$ cat config.mk
export PLATFORM = ihp-sg13g2
export DESIGN_NAME = pipeline_hazard_ctrl_flat
export DESIGN_NICKNAME = d
export VERILOG_FILES = /design/src/rtl/pipeline_hazard_ctrl_if.sv /design/src/rtl/pipeline_hazard_ctrl.sv /design/src/flat_wrapper.sv
export SDC_FILE = /design/constraint.sdc
export NUM_CORES = 1
export LEC_CHECK = 0
export BUFFER_PORTS_ARGS = -buffer_cell sg13g2_buf_2
export CORE_MARGIN = 20
export CORE_UTILIZATION = 55
export CTS_CLUSTER_DIAMETER = 60
export DETAILED_ROUTE_END_ITERATION = 7
export MAX_ROUTING_LAYER = Metal4
export PLACE_DENSITY = 0.86
export SYNTH_ARGS = -nofsm -noshare
export SYNTH_HDL_FRONTEND = slang
export SYNTH_SLANG_ARGS = --single-unit
$ cat constraint.sdc
create_clock -name clk -period 3.4 [get_ports clk]
set_clock_uncertainty 0.1 [all_clocks]
set_input_delay 0.17 -clock clk [delete_from_list [all_inputs] [get_ports clk]]
set_output_delay 0.17 -clock clk [all_outputs]
set_load 0.01 [all_outputs]
$ cat src/rtl/pipeline_hazard_ctrl_if.sv
// Hazard-control bundle between the pipeline datapath and the hazard unit.
// The master side (datapath) supplies decode/execute status, and the slave side
// (hazard unit) returns the stall, flush and freeze controls.
interface pipeline_hazard_ctrl_if;
   logic [4:0]  id_rs;
   logic [4:0]  id_rt;
   logic        id_uses_rt;
   logic        ex_memread;
   logic [4:0]  ex_wr_reg;
   logic        ex_md_start;
   logic        id_redirect;
   logic        pc_write;
   logic        ifid_write;
   logic        ifid_flush;
   logic        idex_bubble;
   logic        ex_hold;
   logic        md_done;
   logic [15:0] stall_cnt;

   modport master (
      output id_rs, id_rt, id_uses_rt, ex_memread, ex_wr_reg, ex_md_start, id_redirect,
      input  pc_write, ifid_write, ifid_flush, idex_bubble, ex_hold, md_done, stall_cnt
   );

   modport slave (
      input  id_rs, id_rt, id_uses_rt, ex_memread, ex_wr_reg, ex_md_start, id_redirect,
      output pc_write, ifid_write, ifid_flush, idex_bubble, ex_hold, md_done, stall_cnt
   );
endinterface

$ cat src/rtl/pipeline_hazard_ctrl.sv
// Hazard controller for a 5-stage pipeline. It detects load-use hazards and
// redirect flushes, and it freezes the pipeline while a multi-cycle mul/div
// instruction occupies EX. It also keeps a saturating count of PC-stall cycles.
module pipeline_hazard_ctrl #(
   parameter int MD_LAT = 8
) (
   input  logic clk,
   input  logic reset,
   pipeline_hazard_ctrl_if.slave bus
);

   typedef enum logic {IDLE, MD_BUSY} state_t;

   localparam logic [3:0] MD_LOAD = 4'(MD_LAT - 1);

   state_t      state, state_nxt;
   logic [3:0]  md_cnt, md_cnt_nxt;
   logic        md_done_q, md_done_nxt;
   logic [15:0] stall_cnt_q;
   logic        md_start_q;
   logic        load_use;
   logic        frozen;

   // Saturating increment so the stall counter sticks at its maximum.
   function automatic logic [15:0] sat_inc(input logic [15:0] v);
      return (v == 16'hFFFF) ? v : v + 16'd1;
   endfunction

   // Hazard detection. A new mul/div start is recognised only from IDLE and
   // never in the md_done cycle, so the instruction held in EX can advance.
   always_comb begin
      md_start_q = bus.ex_md_start && (state == IDLE) && !md_done_q;
      load_use   = bus.ex_memread && (bus.ex_wr_reg != 5'd0) &&
                   ((bus.ex_wr_reg == bus.id_rs) ||
                    (bus.id_uses_rt && (bus.ex_wr_reg == bus.id_rt)));
      frozen     = (state == MD_BUSY) || md_start_q;
   end

   // Next-state logic for the mul/div freeze sequencer.
   always_comb begin
      state_nxt   = state;
      md_cnt_nxt  = md_cnt;
      md_done_nxt = 1'b0;
      case (state)
         IDLE: begin
            if (md_start_q) begin
               if (MD_LAT > 1) begin
                  state_nxt  = MD_BUSY;
                  md_cnt_nxt = MD_LOAD;
               end else begin
                  md_done_nxt = 1'b1;
               end
            end
         end
         MD_BUSY: begin
            if (md_cnt == 4'd1) begin
               state_nxt   = IDLE;
               md_cnt_nxt  = 4'd0;
               md_done_nxt = 1'b1;
            end else begin
               md_cnt_nxt = md_cnt - 4'd1;
            end
         end
         default: begin
            state_nxt  = IDLE;
            md_cnt_nxt = 4'd0;
         end
      endcase
   end

   // Pipeline control outputs with priority freeze > load-use > redirect > normal.
   // All controls are held low while reset is asserted.
   always_comb begin
      bus.pc_write    = 1'b1;
      bus.ifid_write  = 1'b1;
      bus.ifid_flush  = 1'b0;
      bus.idex_bubble = 1'b0;
      bus.ex_hold     = 1'b0;
      if (reset) begin
         bus.pc_write   = 1'b0;
         bus.ifid_write = 1'b0;
      end else if (frozen) begin
         bus.pc_write   = 1'b0;
         bus.ifid_write = 1'b0;
         bus.ex_hold    = 1'b1;
      end else if (load_use) begin
         bus.pc_write    = 1'b0;
         bus.ifid_write  = 1'b0;
         bus.idex_bubble = 1'b1;
      end else if (bus.id_redirect) begin
         bus.ifid_flush = 1'b1;
      end
   end

   // Sequencer state, the done pulse and the stall counter. Reset aborts any freeze.
   always_ff @(posedge clk or posedge reset) begin
      if (reset) begin
         state       <= IDLE;
         md_cnt      <= 4'd0;
         md_done_q   <= 1'b0;
         stall_cnt_q <= 16'd0;
      end else begin
         state     <= state_nxt;
         md_cnt    <= md_cnt_nxt;
         md_done_q <= md_done_nxt;
         if (!bus.pc_write)
            stall_cnt_q <= sat_inc(stall_cnt_q);
      end
   end

   assign bus.md_done   = md_done_q;
   assign bus.stall_cnt = stall_cnt_q;

endmodule

$ cat src/flat_wrapper.sv
// flat-port wrapper written by rule: the top's interface ports become plain ports
module pipeline_hazard_ctrl_flat 
#(
   parameter int MD_LAT = 8
)
  (clk, reset, bus_id_rs, bus_id_rt, bus_id_uses_rt, bus_ex_memread, bus_ex_wr_reg, bus_ex_md_start, bus_id_redirect, bus_pc_write, bus_ifid_write, bus_ifid_flush, bus_idex_bubble, bus_ex_hold, bus_md_done, bus_stall_cnt);
  pipeline_hazard_ctrl_if bus_i ();
  input  logic clk;
  input  logic reset;
  input wire logic [$bits(bus_i.id_rs)-1:0] bus_id_rs;
  input wire logic [$bits(bus_i.id_rt)-1:0] bus_id_rt;
  input wire logic [$bits(bus_i.id_uses_rt)-1:0] bus_id_uses_rt;
  input wire logic [$bits(bus_i.ex_memread)-1:0] bus_ex_memread;
  input wire logic [$bits(bus_i.ex_wr_reg)-1:0] bus_ex_wr_reg;
  input wire logic [$bits(bus_i.ex_md_start)-1:0] bus_ex_md_start;
  input wire logic [$bits(bus_i.id_redirect)-1:0] bus_id_redirect;
  output wire logic [$bits(bus_i.pc_write)-1:0] bus_pc_write;
  output wire logic [$bits(bus_i.ifid_write)-1:0] bus_ifid_write;
  output wire logic [$bits(bus_i.ifid_flush)-1:0] bus_ifid_flush;
  output wire logic [$bits(bus_i.idex_bubble)-1:0] bus_idex_bubble;
  output wire logic [$bits(bus_i.ex_hold)-1:0] bus_ex_hold;
  output wire logic [$bits(bus_i.md_done)-1:0] bus_md_done;
  output wire logic [$bits(bus_i.stall_cnt)-1:0] bus_stall_cnt;
  assign bus_i.id_rs = bus_id_rs;
  assign bus_i.id_rt = bus_id_rt;
  assign bus_i.id_uses_rt = bus_id_uses_rt;
  assign bus_i.ex_memread = bus_ex_memread;
  assign bus_i.ex_wr_reg = bus_ex_wr_reg;
  assign bus_i.ex_md_start = bus_ex_md_start;
  assign bus_i.id_redirect = bus_id_redirect;
  assign bus_pc_write = bus_i.pc_write;
  assign bus_ifid_write = bus_i.ifid_write;
  assign bus_ifid_flush = bus_i.ifid_flush;
  assign bus_idex_bubble = bus_i.idex_bubble;
  assign bus_ex_hold = bus_i.ex_hold;
  assign bus_md_done = bus_i.md_done;
  assign bus_stall_cnt = bus_i.stall_cnt;
  pipeline_hazard_ctrl #(.MD_LAT(MD_LAT)) u_core (.clk(clk), .reset(reset), .bus(bus_i));
endmodule
; After elaboration in Yosys (flattened, before gate mapping)
; Cells that the tools add are included.
[totals]
regBits = 22
input_bits = 21
elab_cells = 44
[classes]
addsub = 2
eq_ne = 5
mux = 20
n_bitwise = 3
n_reduce_logical = 10
[op_table]
columns = op, n
row1 = "adder 16 x 1 -> 16 bit, second input constant", 1
row2 = "equality test 16 bit, second input constant", 1
row3 = 2-to-1 mux 1 bit, 16
row4 = equality test 5 bit, 2
row5 = 2-to-1 mux 4 bit, 2
row6 = one-hot mux 4 bit (2 select lines), 1
row7 = logical AND 1 bit, 5
row8 = nonzero test 5 bit, 1
row9 = "equality test 4 x 1 -> 1 bit, second input constant", 1
row10 = "subtractor 4 x 1 -> 4 bit, second input constant", 1
row11 = inverter 1 bit, 3
row12 = logical OR 1 bit, 2
row13 = "inequality test 2 x 1 -> 1 bit, second input constant", 1
row14 = one-hot mux 1 bit (2 select lines), 1
row15 = AND reduction 2 bit, 1
row16 = logical NOT 1 bit, 1

; Depth between registers and ports, before layout
; Gate-level depths: netlist (run 1).
[depth]
ltp_word = 9
depth_mapped = 8
ltp_nobuf = 6

; Least setup slack after synthesis (run 1)
; No wires, ideal clock.
[synth_timing]
path_kind = input port to output port
from = input port reset
to = output port bus_ifid_flush
t_arrival_ns = 1.144
required_ns = 3.130
path_slack_ns = 1.986
path_stages = 7
n_path_buf = 2
path_cell_list = inv_1 > and2_1 > o21ai_1 > buf_2 > buf_2 > inv_1 > and2_1
[synth_via]
elab_chain_cells = 1
[synth_lines]
columns = element, line
row1 = "start, declared", flat_wrapper.sv:9  ; input logic reset;
row2 = 2-to-1 mux 1 bit, pipeline_hazard_ctrl.sv:79  ; if (reset) begin
row3 = "end, declared", flat_wrapper.sv:19  ; output wire logic [$bits(bus_i.ifid_flush)-1:0] bus_ifid_flush;
; No other way between the ends.

; Final worst setup path (run 1)
[layout_timing]
from = register u_core.state
to = output port bus_ifid_flush
[layout_via]
elab_chain_cells = 6
[layout_lines]
columns = element, line
row1 = "start, declared", pipeline_hazard_ctrl.sv:16  ; state_t state, state_nxt;
row2 = "start signal, assigned", pipeline_hazard_ctrl.sv:103  ; state <= state_nxt;
row3 = inverter 1 bit, pipeline_hazard_ctrl.sv:32  ; md_start_q = bus.ex_md_start && (state == IDLE) && !md_done_q;
row4 = logical AND 1 bit (2 in a row), pipeline_hazard_ctrl.sv:32
row5 = logical OR 1 bit (*), pipeline_hazard_ctrl.sv:36  ; frozen = (state == MD_BUSY) || md_start_q;
row6 = 2-to-1 mux 1 bit (*), pipeline_hazard_ctrl.sv:82  ; end else if (frozen) begin
row7 = 2-to-1 mux 1 bit (*), pipeline_hazard_ctrl.sv:79
; Every way passes the cells marked *; elsewhere a longest branch is shown, timed or not.

==> flow_summary_export.csv, run 1 <==
group,metric,value,unit
outcome,status,"complete, no violations",
clock_network,clock_sinks,22,
synth,avgSynthCellArea,17.5,um2
worst_setup_path,path_class,"reg2out",
detailed_routing,drc,0,
timing,tightest_slew,287,ps
synth,syn_inst,123,
synth,synthSimpleGateAreaFrac,24.8,%
clock_network,post-cts-setup-buffer-count,0,
cells_and_area,nNetsFinal,195,
grt,grt_pass1_wl,6.52,mm
clock_network,insertion_delay,190,ps
floorplanning,start_util,61.1,%
cells_and_area,fin_cells,174,
synth,synth_nets,144,
placement,gp_congestion,0.620,
detailed_routing,num_vias,1019,
worst_hold_path,hold_class,"reg2reg",
pwr,p_seq_share,65.9,%
detailed_routing,ant_nets,0,
synth,synth-compound-area-share,6.84,%
clock_network,cts_root_buf,"buf_2",
clock_network,h-tree-depth,2,
floorplanning,io_pins,43,
detailed_routing,dr.first_iter.drc_count,39,
floorplanning,fp.dieW,102,um
pwr,clkPwrFrac,11.3,%
pwr,p_sw,0.000181,W
worst_setup_path,setup.worst_path.start,"u_core.state",
worst_setup_path,reg2reg_slack,1900,ps
cells_and_area,final_util,73.4,%
synth,synth_mux_area_share,0.845,%
synth,synth-seq-cells,22,
placement,dp_hpwl,3.52,mm
clock_network,cts_hold_buffers,0,
timing,whs,204,ps
timing,setup-violations-final,0,
timing,period_minus_slack,1670,ps
worst_setup_path,startpoint_type,"flip-flop",
timing,hold_viol_final,0,
timing,setup_tns,0,ps
timing,slew_headroom,88.5,%
grt,grt_max_degree,9,
timing,rsz0062_at_grt,"false",
clock_network,clk_path_buf_depth,2,
worst_setup_path,cp.required,3130,ps
clock_network,clk_pin_slew_worst_paths,70,ps
floorplanning,num_rows,15,
grt,antenna_found_initial,0,
worst_setup_path,r2r_cells,6,
synth,ys_types,28,
synth,synth_seq_area_share,50.2,%
cells_and_area,area_delta_synth_final,20.1,%
cells_and_area,diodes,0,
placement,dp.cells,167,
floorplanning,die_area,0.0105,mm2
floorplanning,die_h,102,um
worst_setup_path,crit_fanout,7,
clock_network,cts_tree,"done",
detailed_routing,vias_per_cell,5.86,
placement,numPortBuffers,42,
timing,drv_fanout,0,
timing,slew_viol_final,0,
floorplanning,core-area,0.00351,mm2
pwr,comb_power_share,22.7,%
worst_setup_path,r2r_end,"u_core.bus.stall_cnt[0]",
synth,syn_area,0.00215,mm2
pwr,leakagePower,75.9,nW
pwr,ir_drop,0.0115,V
synth,yosysWarnings,1,
grt,grt_pass1_vias,1017,
detailed_routing,wire_per_inst,24.1,um
worst_setup_path,r2r-start,"u_core.bus.stall_cnt[0]",
detailed_routing,drt-total-wl,4.20,mm
grt,gr-total-overflow,0,
pwr,internal_power,0.000575,W
worst_setup_path,end_kind,"output port",
synth,synthXorXnorAreaFrac,13.5,%
pwr,switching_share,23.9,%
worst_setup_path,endpoint,"bus_ifid_flush",
clock_network,numCtsBuffers,5,
detailed_routing,first_pass_iters,4,
clock_network,cts_resized,0,
flow_run,maxCapViolations,0,
pwr,power_per_cell_area,293,mW/mm2
timing,fin_crit_sh,49.2,%
synth,synth_comb_area_leader,"simple AND/OR/NAND/NOR gates",
timing,fmax,597,MHz
floorplanning,tap-cell-count,0,
grt,grt_usage,7.85,%
worst_setup_path,crit_arrival,1400,ps
worst_hold_path,holdPathStages,2,
cells_and_area,drive_gt1_share,28.7,%
## cells in the mapped netlist
cell type / n / share of area, %
a21o_1: 2 / 1.2
buf_1: 1 / 0.34
buf_8: 1 / 1.1
and3_1: 1 / 0.59
and3_2: 1 / 0.59
mux2_1: 1 / 0.85
o21ai_1: 5 / 2.1
and4_1: 3 / 2.0
nand4_1: 7 / 3.6
nand3_1: 7 / 3.0
nor4_1: 1 / 0.51
buf_2: 2 / 0.85
nor3_1: 4 / 1.7
and2_2: 1 / 0.51
xnor2_1: 10 / 6.8
nor2b_1: 4 / 1.7
nor2_1: 6 / 2.0
a21oi_1: 6 / 2.5
nand2b_1: 1 / 0.42
nand2_1: 5 / 1.7
and2_1: 10 / 4.2
inv_1: 6 / 1.5
or2_1: 2 / 0.85
dfrbpq_1: 22 / 50
a22oi_1: 2 / 1.0
and4_2: 1 / 0.76
or4_1: 1 / 0.68
xor2_1: 10 / 6.8
## through the flow
step	cell area, um2	worst slack, ps	power (W)
after detailed placement	2520	1740	0.000680
after global placement	2520	1820	0.000670
after floorplan	2150	1990	0.000602
final	2580	1730	0.000756
after CTS	2580	1730	0.000760
after global routing	2580	1560	0.000792
## routing by layer
| metal | GRT usage [%] | routed length (um) | up-vias |
|---|---|---|---|
| Metal5 | - | 0 | - |
| Metal4 | 0 | 66 | 0 |
| Metal3 | 8.04 | 1600 | 22 |
| Metal2 | 15.5 | 2530 | 456 |
| Metal1 | - | - | 541 |
## layout by cell type (no fill, tap or decap), types with 4 or more instances in the layout
cell type and instances:
a21oi_1 6, and2_1 10, buf_1 6, buf_2 47, dfrbpq_1 22, inv_1 8, nand2_1 5, nand3_1 7
nand4_1 7, nor2_1 6, nor2b_1 4, nor3_1 4, o21ai_1 5, xnor2_1 10, xor2_1 10
## critical path: stages (launching register included)
cell and delay (ps):
dfrbpq_1 250, a21oi_1 260, and2_1 170, o21ai_1 110, buf_1 150, inv_1 80, and2_1 100, buf_2 80
## power groups by stage
stage	clock (W)	sequential (W)	combinational, W
after floorplan	0	0.000505	0.0000975
after global placement	0	0.000502	0.000168
after detailed placement	0	0.000505	0.000174
after CTS	0.0000863	0.000499	0.000175
after global routing	0.0000962	0.000506	0.000190
final	0.0000857	0.000498	0.000172
## state kept, by name, summed over array words and instances (netlist names)
signal and count:
u_core.bus.stall_cnt 16, u_core.md_cnt 4, u_core.state 1, u_core.bus.md_done 1
## how the worst min path moves through the flow
stage	startpoint	slack [ps]	endpoint
after global routing	u_core.bus.stall_cnt[1]	220	u_core.bus.stall_cnt[1]
after global placement	u_core.md_cnt[3]	180	u_core.md_cnt[3]
after CTS	u_core.md_cnt[3]	210	u_core.md_cnt[3]
after floorplan	u_core.md_cnt[3]	170	u_core.md_cnt[3]
after detailed placement	u_core.bus.stall_cnt[10]	190	u_core.bus.stall_cnt[10]
final	u_core.md_cnt[3]	200	u_core.md_cnt[3]
## area by class of cell
type	instances	area, um2
inverter	6	32.7
sequential	22	1080
clock inverter	2	10.9
timing repair buffer	48	425
fill	154	933
clock buffer	5	45.4
multi-input combinational	91	987
## cell families (layout without fill, tap and decap cells)
logic type | after synthesis | in the layout
AOI/OAI and AO/OA | 15 | 15
xor gates and xnor gates | 20 | 20
buffers and inverters | 10 | 61
DFF | 22 | 22
muxes | 1 | 1
and+or+nand+nor | 55 | 55
(Power assumes the default switching activity.)
==> run 2, diff against run 1 <==
Settings changed: ABC_AREA set to 1, CORE_UTILIZATION 55 to 47, PLACE_DENSITY 0.86 to 0.77.
Clock period 3.4 ns to 1.5 ns, I/O delays scaled along.
==> flow_summary_export.csv, run 2 <==
group,metric,value,unit
floorplanning,start_util,49.6,%
detailed_routing,first_pass_iters,4,
timing,tightest_slew,231,ps
outcome,violations,"setup timing",
detailed_routing,ant_nets,0,
timing,rsz0062_at_grt,"true",
grt,antenna_found_initial,0,
pwr,ir_drop,0.00727,V
flow_run,maxCapViolations,0,
detailed_routing,num_vias,1475,
pwr,switching_share,27.4,%
detailed_routing,dr.first_iter.drc_count,105,
synth,yosys.area.top_type_share,45.3,%
clock_network,clk_path_buf_depth,2,
grt,grt_max_degree,9,
worst_setup_path,crit_fanout,8,
floorplanning,fp.dieW,111,um
pwr,leakagePower,122,nW
cells_and_area,mostFrequentLayoutCells,"buf_2, buf_1, nand3_1",
grt,gr-total-overflow,0,
timing,fmax,614,MHz
timing,fin_ws,-129,ps
pwr,internal_power,0.00148,W
timing,setup-violations-final,15,
worst_setup_path,reg2reg_slack,-130,ps
cells_and_area,area_delta_synth_final,34.3,%
floorplanning,die_area,0.0124,mm2
synth,syn_area,0.00238,mm2
grt,grt_pass1_wl,9.24,mm
floorplanning,num_rows,18,
placement,numPortBuffers,42,
detailed_routing,wire_per_inst,23.2,um
clock_network,cts_root_buf,"buf_4",
timing,period_minus_slack,1630,ps
synth,synth_nets,183,
cells_and_area,fillCellCount,237,
placement,dp_hpwl,4.37,mm
floorplanning,tap-cell-count,0,
placement,dp.cells,223,
detailed_routing,drt-total-wl,5.92,mm
synth,yosysWarnings,1,
timing,slew_headroom,90.8,%
worst_hold_path,hold_end,"u_core.md_cnt[2]",
pwr,clkPwrFrac,12.7,%
synth,syn_inst,162,
pwr,comb_power_share,32.1,%
pwr,p_sw,0.000557,W
cells_and_area,largest_register_ffs,16,
grt,grt_pass1_vias,1368,
worst_hold_path,hold_class,"in2reg",
floorplanning,core-area,0.00480,mm2
cells_and_area,diodes,0,
floorplanning,io_pins,43,
clock_network,clock_sinks,22,
timing,drv_fanout,0,
worst_setup_path,end_kind,"flip-flop",
timing,fin_crit_sh,109,%
timing,slew_viol_final,0,
synth,synth_common_cells,"nand3_1, nand2_1, dfrbpq_1, inv_1, xnor2_1",
clock_network,insertion_delay,190,ps
cells_and_area,ff_latch_area,0.00109,mm2
worst_setup_path,crit_arrival,1600,ps
clock_network,h-tree-depth,2,
pwr,power_per_cell_area,637,mW/mm2
timing,hold_viol_final,0,
pwr,power,0.00204,W
placement,gp_congestion,0.611,
detailed_routing,vias_per_cell,5.78,
clock_network,numCtsBuffers,5,
worst_setup_path,r2r_end,"u_core.bus.stall_cnt[1]",
synth,synth-seq-cells,22,
cells_and_area,final_common_cell,"buf_2",
worst_setup_path,r2r_cells,11,
cells_and_area,nNetsFinal,276,
clock_network,clk_pin_slew_worst_paths,50,ps
pwr,p_seq_share,55.1,%
synth,avgSynthCellArea,14.7,um2
synth,synth_top_area_cell,"dfrbpq_1",
grt,grt_usage,9.46,%
synth,synth_most_common_cell,"nand3_1",
synth,netlist_top_cells_area,"dfrbpq_1, nand3_1, nand2_1, xnor2_1, inv_1",
worst_setup_path,path_class,"reg2reg",
worst_hold_path,hp-start,"bus_ex_md_start",
cells_and_area,multi_input_area,0.00117,mm2
worst_setup_path,r2r-start,"u_core.bus.stall_cnt[0]",
synth,synth_flop_cell,"dfrbpq_1",
detailed_routing,drc,0,
outcome,status,"finished with violations",
worst_setup_path,startpoint_type,"flip-flop",
cells_and_area,fin_cells,255,
synth,synth_seq_area_share,45.3,%
synth,ys_types,21,
floorplanning,die_h,111,um
clock_network,cts_tree,"done",
cells_and_area,drive_gt1_share,27.1,%
worst_setup_path,cp.required,1470,ps
clock_network,cts_hold_buffers,0,
worst_hold_path,holdPathStages,4,
[run 2: changes by cell type in the layout (fill, tap and decap cells not counted), sizes merged, moves of 5 or more]
cell | previous run | this run
nand3 | 7 | 32
and2 | 11 | 0
nand2 | 5 | 26
buf | 53 | 96
inv | 8 | 17
xor2 | 10 | 5
[run 2: power groups by stage]
stage / Sequential, W / Clock (W) / Combinational (W)
after floorplan: 0.00115 / 0 / 0.000296
after detailed placement: 0.00112 / 0 / 0.000565
after CTS: 0.00111 / 0.000264 / 0.000634
after global routing: 0.00113 / 0.000285 / 0.000739
after global placement: 0.00112 / 0 / 0.000538
final: 0.00112 / 0.000259 / 0.000654
[run 2: kinds of logic (layout without fill, tap and decap cells)]
| group | count (synthesis) | after routing | share of synthesized area [%] |
|---|---|---|---|
| buffers and inverters | 20 | 113 | 6.02 |
| DFF | 22 | 22 | 45.3 |
| AOI/OAI and AO/OA | 14 | 14 | 5.56 |
| and+or+nand+nor | 91 | 91 | 34.0 |
| xor gates and xnor gates | 15 | 15 | 9.15 |
[run 2: area by class of cell]
cell class	count	area share, %
Timing Repair Buffer	91	24.1
Sequential cell	22	33.9
Multi-Input combinational cell	120	36.7
Inverter	15	2.67
Clock buffer	5	2.27
Clock inverter	2	0.341
[run 2: per-stage QoR]
step | setup slack, ps | hold slack (ps) | TNS, ps | cell area [um2] | util [%]
floorplan | -193 | 87.6 | -2390 | 2390 | -
detailed placement | -99.7 | 190 | -998 | 2900 | 60.4
finish | -129 | 139 | -1310 | 3200 | 66.6
global route | -194 | 172 | -2350 | 3200 | 66.6
CTS | -36.8 | 128 | -245 | 3150 | 65.7
global placement | 21.8 | 184 | 0 | 2900 | 60.4
[run 2: worst max-delay path, stage by stage (launching register included)]
cell and delay (ps):
dfrbpq_2 200, nand2_2 60, nor3_2 80, nand4_1 160, nor3_2 140, nand4_1 130
buf_2 120, nor3_2 100, nand3_1 160, buf_4 140, nand3_1 60, nand2_1 60
[run 2: worst max-delay path by stage]
stage	end	slack, ps	from	depth (start not counted)
after floorplan	u_core.bus.stall_cnt[0]	-190	u_core.bus.stall_cnt[0]	10
after global placement	u_core.bus.stall_cnt[1]	20	u_core.bus.stall_cnt[2]	11
after detailed placement	u_core.bus.stall_cnt[1]	-100	u_core.bus.stall_cnt[0]	10
after CTS	u_core.bus.stall_cnt[1]	-40	u_core.bus.stall_cnt[0]	10
after global routing	u_core.bus.stall_cnt[1]	-190	u_core.bus.stall_cnt[0]	11
final	u_core.bus.stall_cnt[1]	-130	u_core.bus.stall_cnt[0]	11
[run 2: what timing repair did]
item	4_1_cts	5_1_grt
gates resized for setup	4	6
setup buffers	22	5
pin swaps	0	8
setup endpoints to repair	13	17
[run 2: routing by layer]
layer / track usage [%] / vias to the layer above / wire (um)
Metal2: 20.6 / 635 / 3450
Metal4: 0.275 / 0 / 490
Metal1: - / 745 / -
Metal5: - / - / 0
Metal3: 8.00 / 95 / 1980
==> run 3, diff against run 2 <==
Settings changed: CELL_PAD_IN_SITES_DETAIL_PLACEMENT set to 1, CELL_PAD_IN_SITES_GLOBAL_PLACEMENT set to 2, CORE_UTILIZATION 47 to 29, HOLD_SLACK_MARGIN set to 0.08, PLACE_DENSITY 0.77 to unset, PLACE_DENSITY_LB_ADDON set to 0.1.
==> flow_summary_export.csv, run 3 (synthesis results as in run 2) <==
group,metric,value,unit
outcome,status,"finished with violations",
outcome,violations,"setup timing",
worst_setup_path,startpoint_type,"flip-flop",
detailed_routing,wirelength_metal2,3.53,mm
timing,fin_ws,-96.7,ps
grt,antenna_found_initial,0,
detailed_routing,dr.first_iter.drc_count,38,
floorplanning,core-area,0.00785,mm2
clock_network,cts_tree,"done",
cells_and_area,largest_register_ffs,16,
cells_and_area,area_delta_synth_final,35.0,%
timing,slew_headroom,89.5,%
pwr,power_per_cell_area,629,mW/mm2
placement,dp_hpwl,4.71,mm
flow_run,maxCapViolations,0,
timing,fmax,626,MHz
placement,gp_congestion,0.635,
pwr,p_sw,0.000537,W
timing,fin_crit_sh,106,%
floorplanning,io_pins,43,
detailed_routing,metal4_length,39,um
detailed_routing,wire_per_inst,23.5,um
detailed_routing,drc,0,
clock_network,cts_root_buf,"buf_4",
worst_setup_path,path_class,"reg2reg",
cells_and_area,mostFrequentLayoutCells,"buf_1, buf_2, nand3_1",
pwr,comb_power_share,31.9,%
cells_and_area,diodes,0,
detailed_routing,drt-total-wl,6.05,mm
detailed_routing,vias_per_cell,5.35,
detailed_routing,ant_nets,0,
pwr,internal_power,0.00148,W
timing,rsz0062_at_grt,"true",
cells_and_area,fin_cells,257,
floorplanning,tap-cell-count,0,
cells_and_area,nNetsFinal,277,
grt,gr-total-overflow,0,
pwr,switching_share,26.6,%
floorplanning,fp.dieW,131,um
floorplanning,num_rows,23,
floorplanning,start_util,30.3,%
floorplanning,die_h,131,um
worst_setup_path,end_kind,"flip-flop",
grt,grt_usage,7.19,%
grt,grt_pass1_wl,9.79,mm
timing,slew_viol_final,0,
placement,dp.cells,226,
clock_network,clk_pin_slew_worst_paths,50,ps
clock_network,h-tree-depth,2,
clock_network,insertion_delay,190,ps
worst_setup_path,cp.required,1480,ps
worst_hold_path,hold_class,"in2reg",
placement,numPortBuffers,42,
timing,setup-violations-final,15,
clock_network,clock_sinks,22,
grt,grt_pass1_vias,1536,
cells_and_area,drive_gt1_share,25.7,%
detailed_routing,first_pass_iters,4,
timing,tightest_slew,264,ps
timing,period_minus_slack,1600,ps
timing,hold_viol_final,0,
pwr,p_seq_share,54.9,%
cells_and_area,final_common_cell,"buf_1",
detailed_routing,num_vias,1376,
grt,grt_max_degree,9,
detailed_routing,wl_metal3,2.47,mm
clock_network,numCtsBuffers,5,
worst_setup_path,crit_arrival,1580,ps
timing,drv_fanout,0,
worst_setup_path,crit_fanout,8,
pwr,leakagePower,274,nW
pwr,clkPwrFrac,13.2,%
floorplanning,die_area,0.0171,mm2
clock_network,clk_path_buf_depth,2,
pwr,power,0.00202,W
pwr,ir_drop,0.00710,V
-- run 3: cell types whose count changed in the layout (fill, tap and decap cells not counted), sizes merged --
cell and delta:
buf +2
-- run 3: routing by layer --
metal | vias to the layer above | part of all wire [%] | global-route usage [%]
Metal1 | 749 | - | -
Metal2 | 615 | 58 | 13.9
Metal3 | 12 | 41 | 7.52
Metal4 | 0 | 0.65 | 0
Metal5 | - | 0 | -
-- run 3: power by group through the flow --
stage	Clock [W]	Sequential (W)	Combinational [W]
global route	0.000304	0.00112	0.000733
floorplan	0	0.00115	0.000296
detailed placement	0	0.00112	0.000577
global placement	0	0.00112	0.000553
finish	0.000267	0.00111	0.000644
CTS	0.000277	0.00111	0.000642
-- run 3: path summary, 6_finish.rpt --
check                                                 to                     from  cells past startpoint  slack (ps)
worst max-delay path             u_core.bus.stall_cnt[7]  u_core.bus.stall_cnt[1]                     11        -100
worst min-delay path                    u_core.md_cnt[2]          bus_ex_md_start                      4         130
worst min register to register        u_core.bus.md_done         u_core.md_cnt[2]                      1         190
max in group asynchronous       u_core.bus.stall_cnt[10]                    reset                      3         790
min in group asynchronous             u_core.bus.md_done                    reset                      2         170
worst max register to register   u_core.bus.stall_cnt[7]  u_core.bus.stall_cnt[1]                     11        -100
-- run 3: per-stage QoR --
step	area, um2	util [%]	TNS, ps	setup WS [ps]	hold slack (ps)
finish	3210	41.0	-1270	-96.7	130
global route	3210	41.0	-3440	-260	167
CTS	3220	41.0	-1170	-96.1	127
detailed placement	2940	37.4	-972	-85.2	183
global placement	2940	37.4	-418	-39.4	182
floorplan	2390	-	-2390	-193	87.6
-- run 3: area by class of cell --
cell class | count | area (um2)
fill | 606 | 4630
multi-input combinational | 120 | 1170
sequential | 22 | 1080
timing repair buffer | 92 | 782
inverter | 15 | 85.3
clock buffer | 6 | 79.8
clock inverter | 2 | 10.9
-- run 3: repair_timing --
item | CTS | global route
hold buffers | 0 | 0
setup buffers | 25 | 0
setup endpoints to repair | 15 | 16
pin swaps | 3 | 4
gates resized for setup | 4 | 3
cloned | 0 | 0
-- run 3: critical path, cell delays in order (launching register included) --
cell	delay, ps
dfrbpq_2	190
nand2_2	60
nor3_2	90
nand4_1	170
nor3_2	170
nand3_1	150
nor2b_1	100
nand4_1	150
nand2_2	90
buf_8	90
nand3_1	80
nand2_1	50
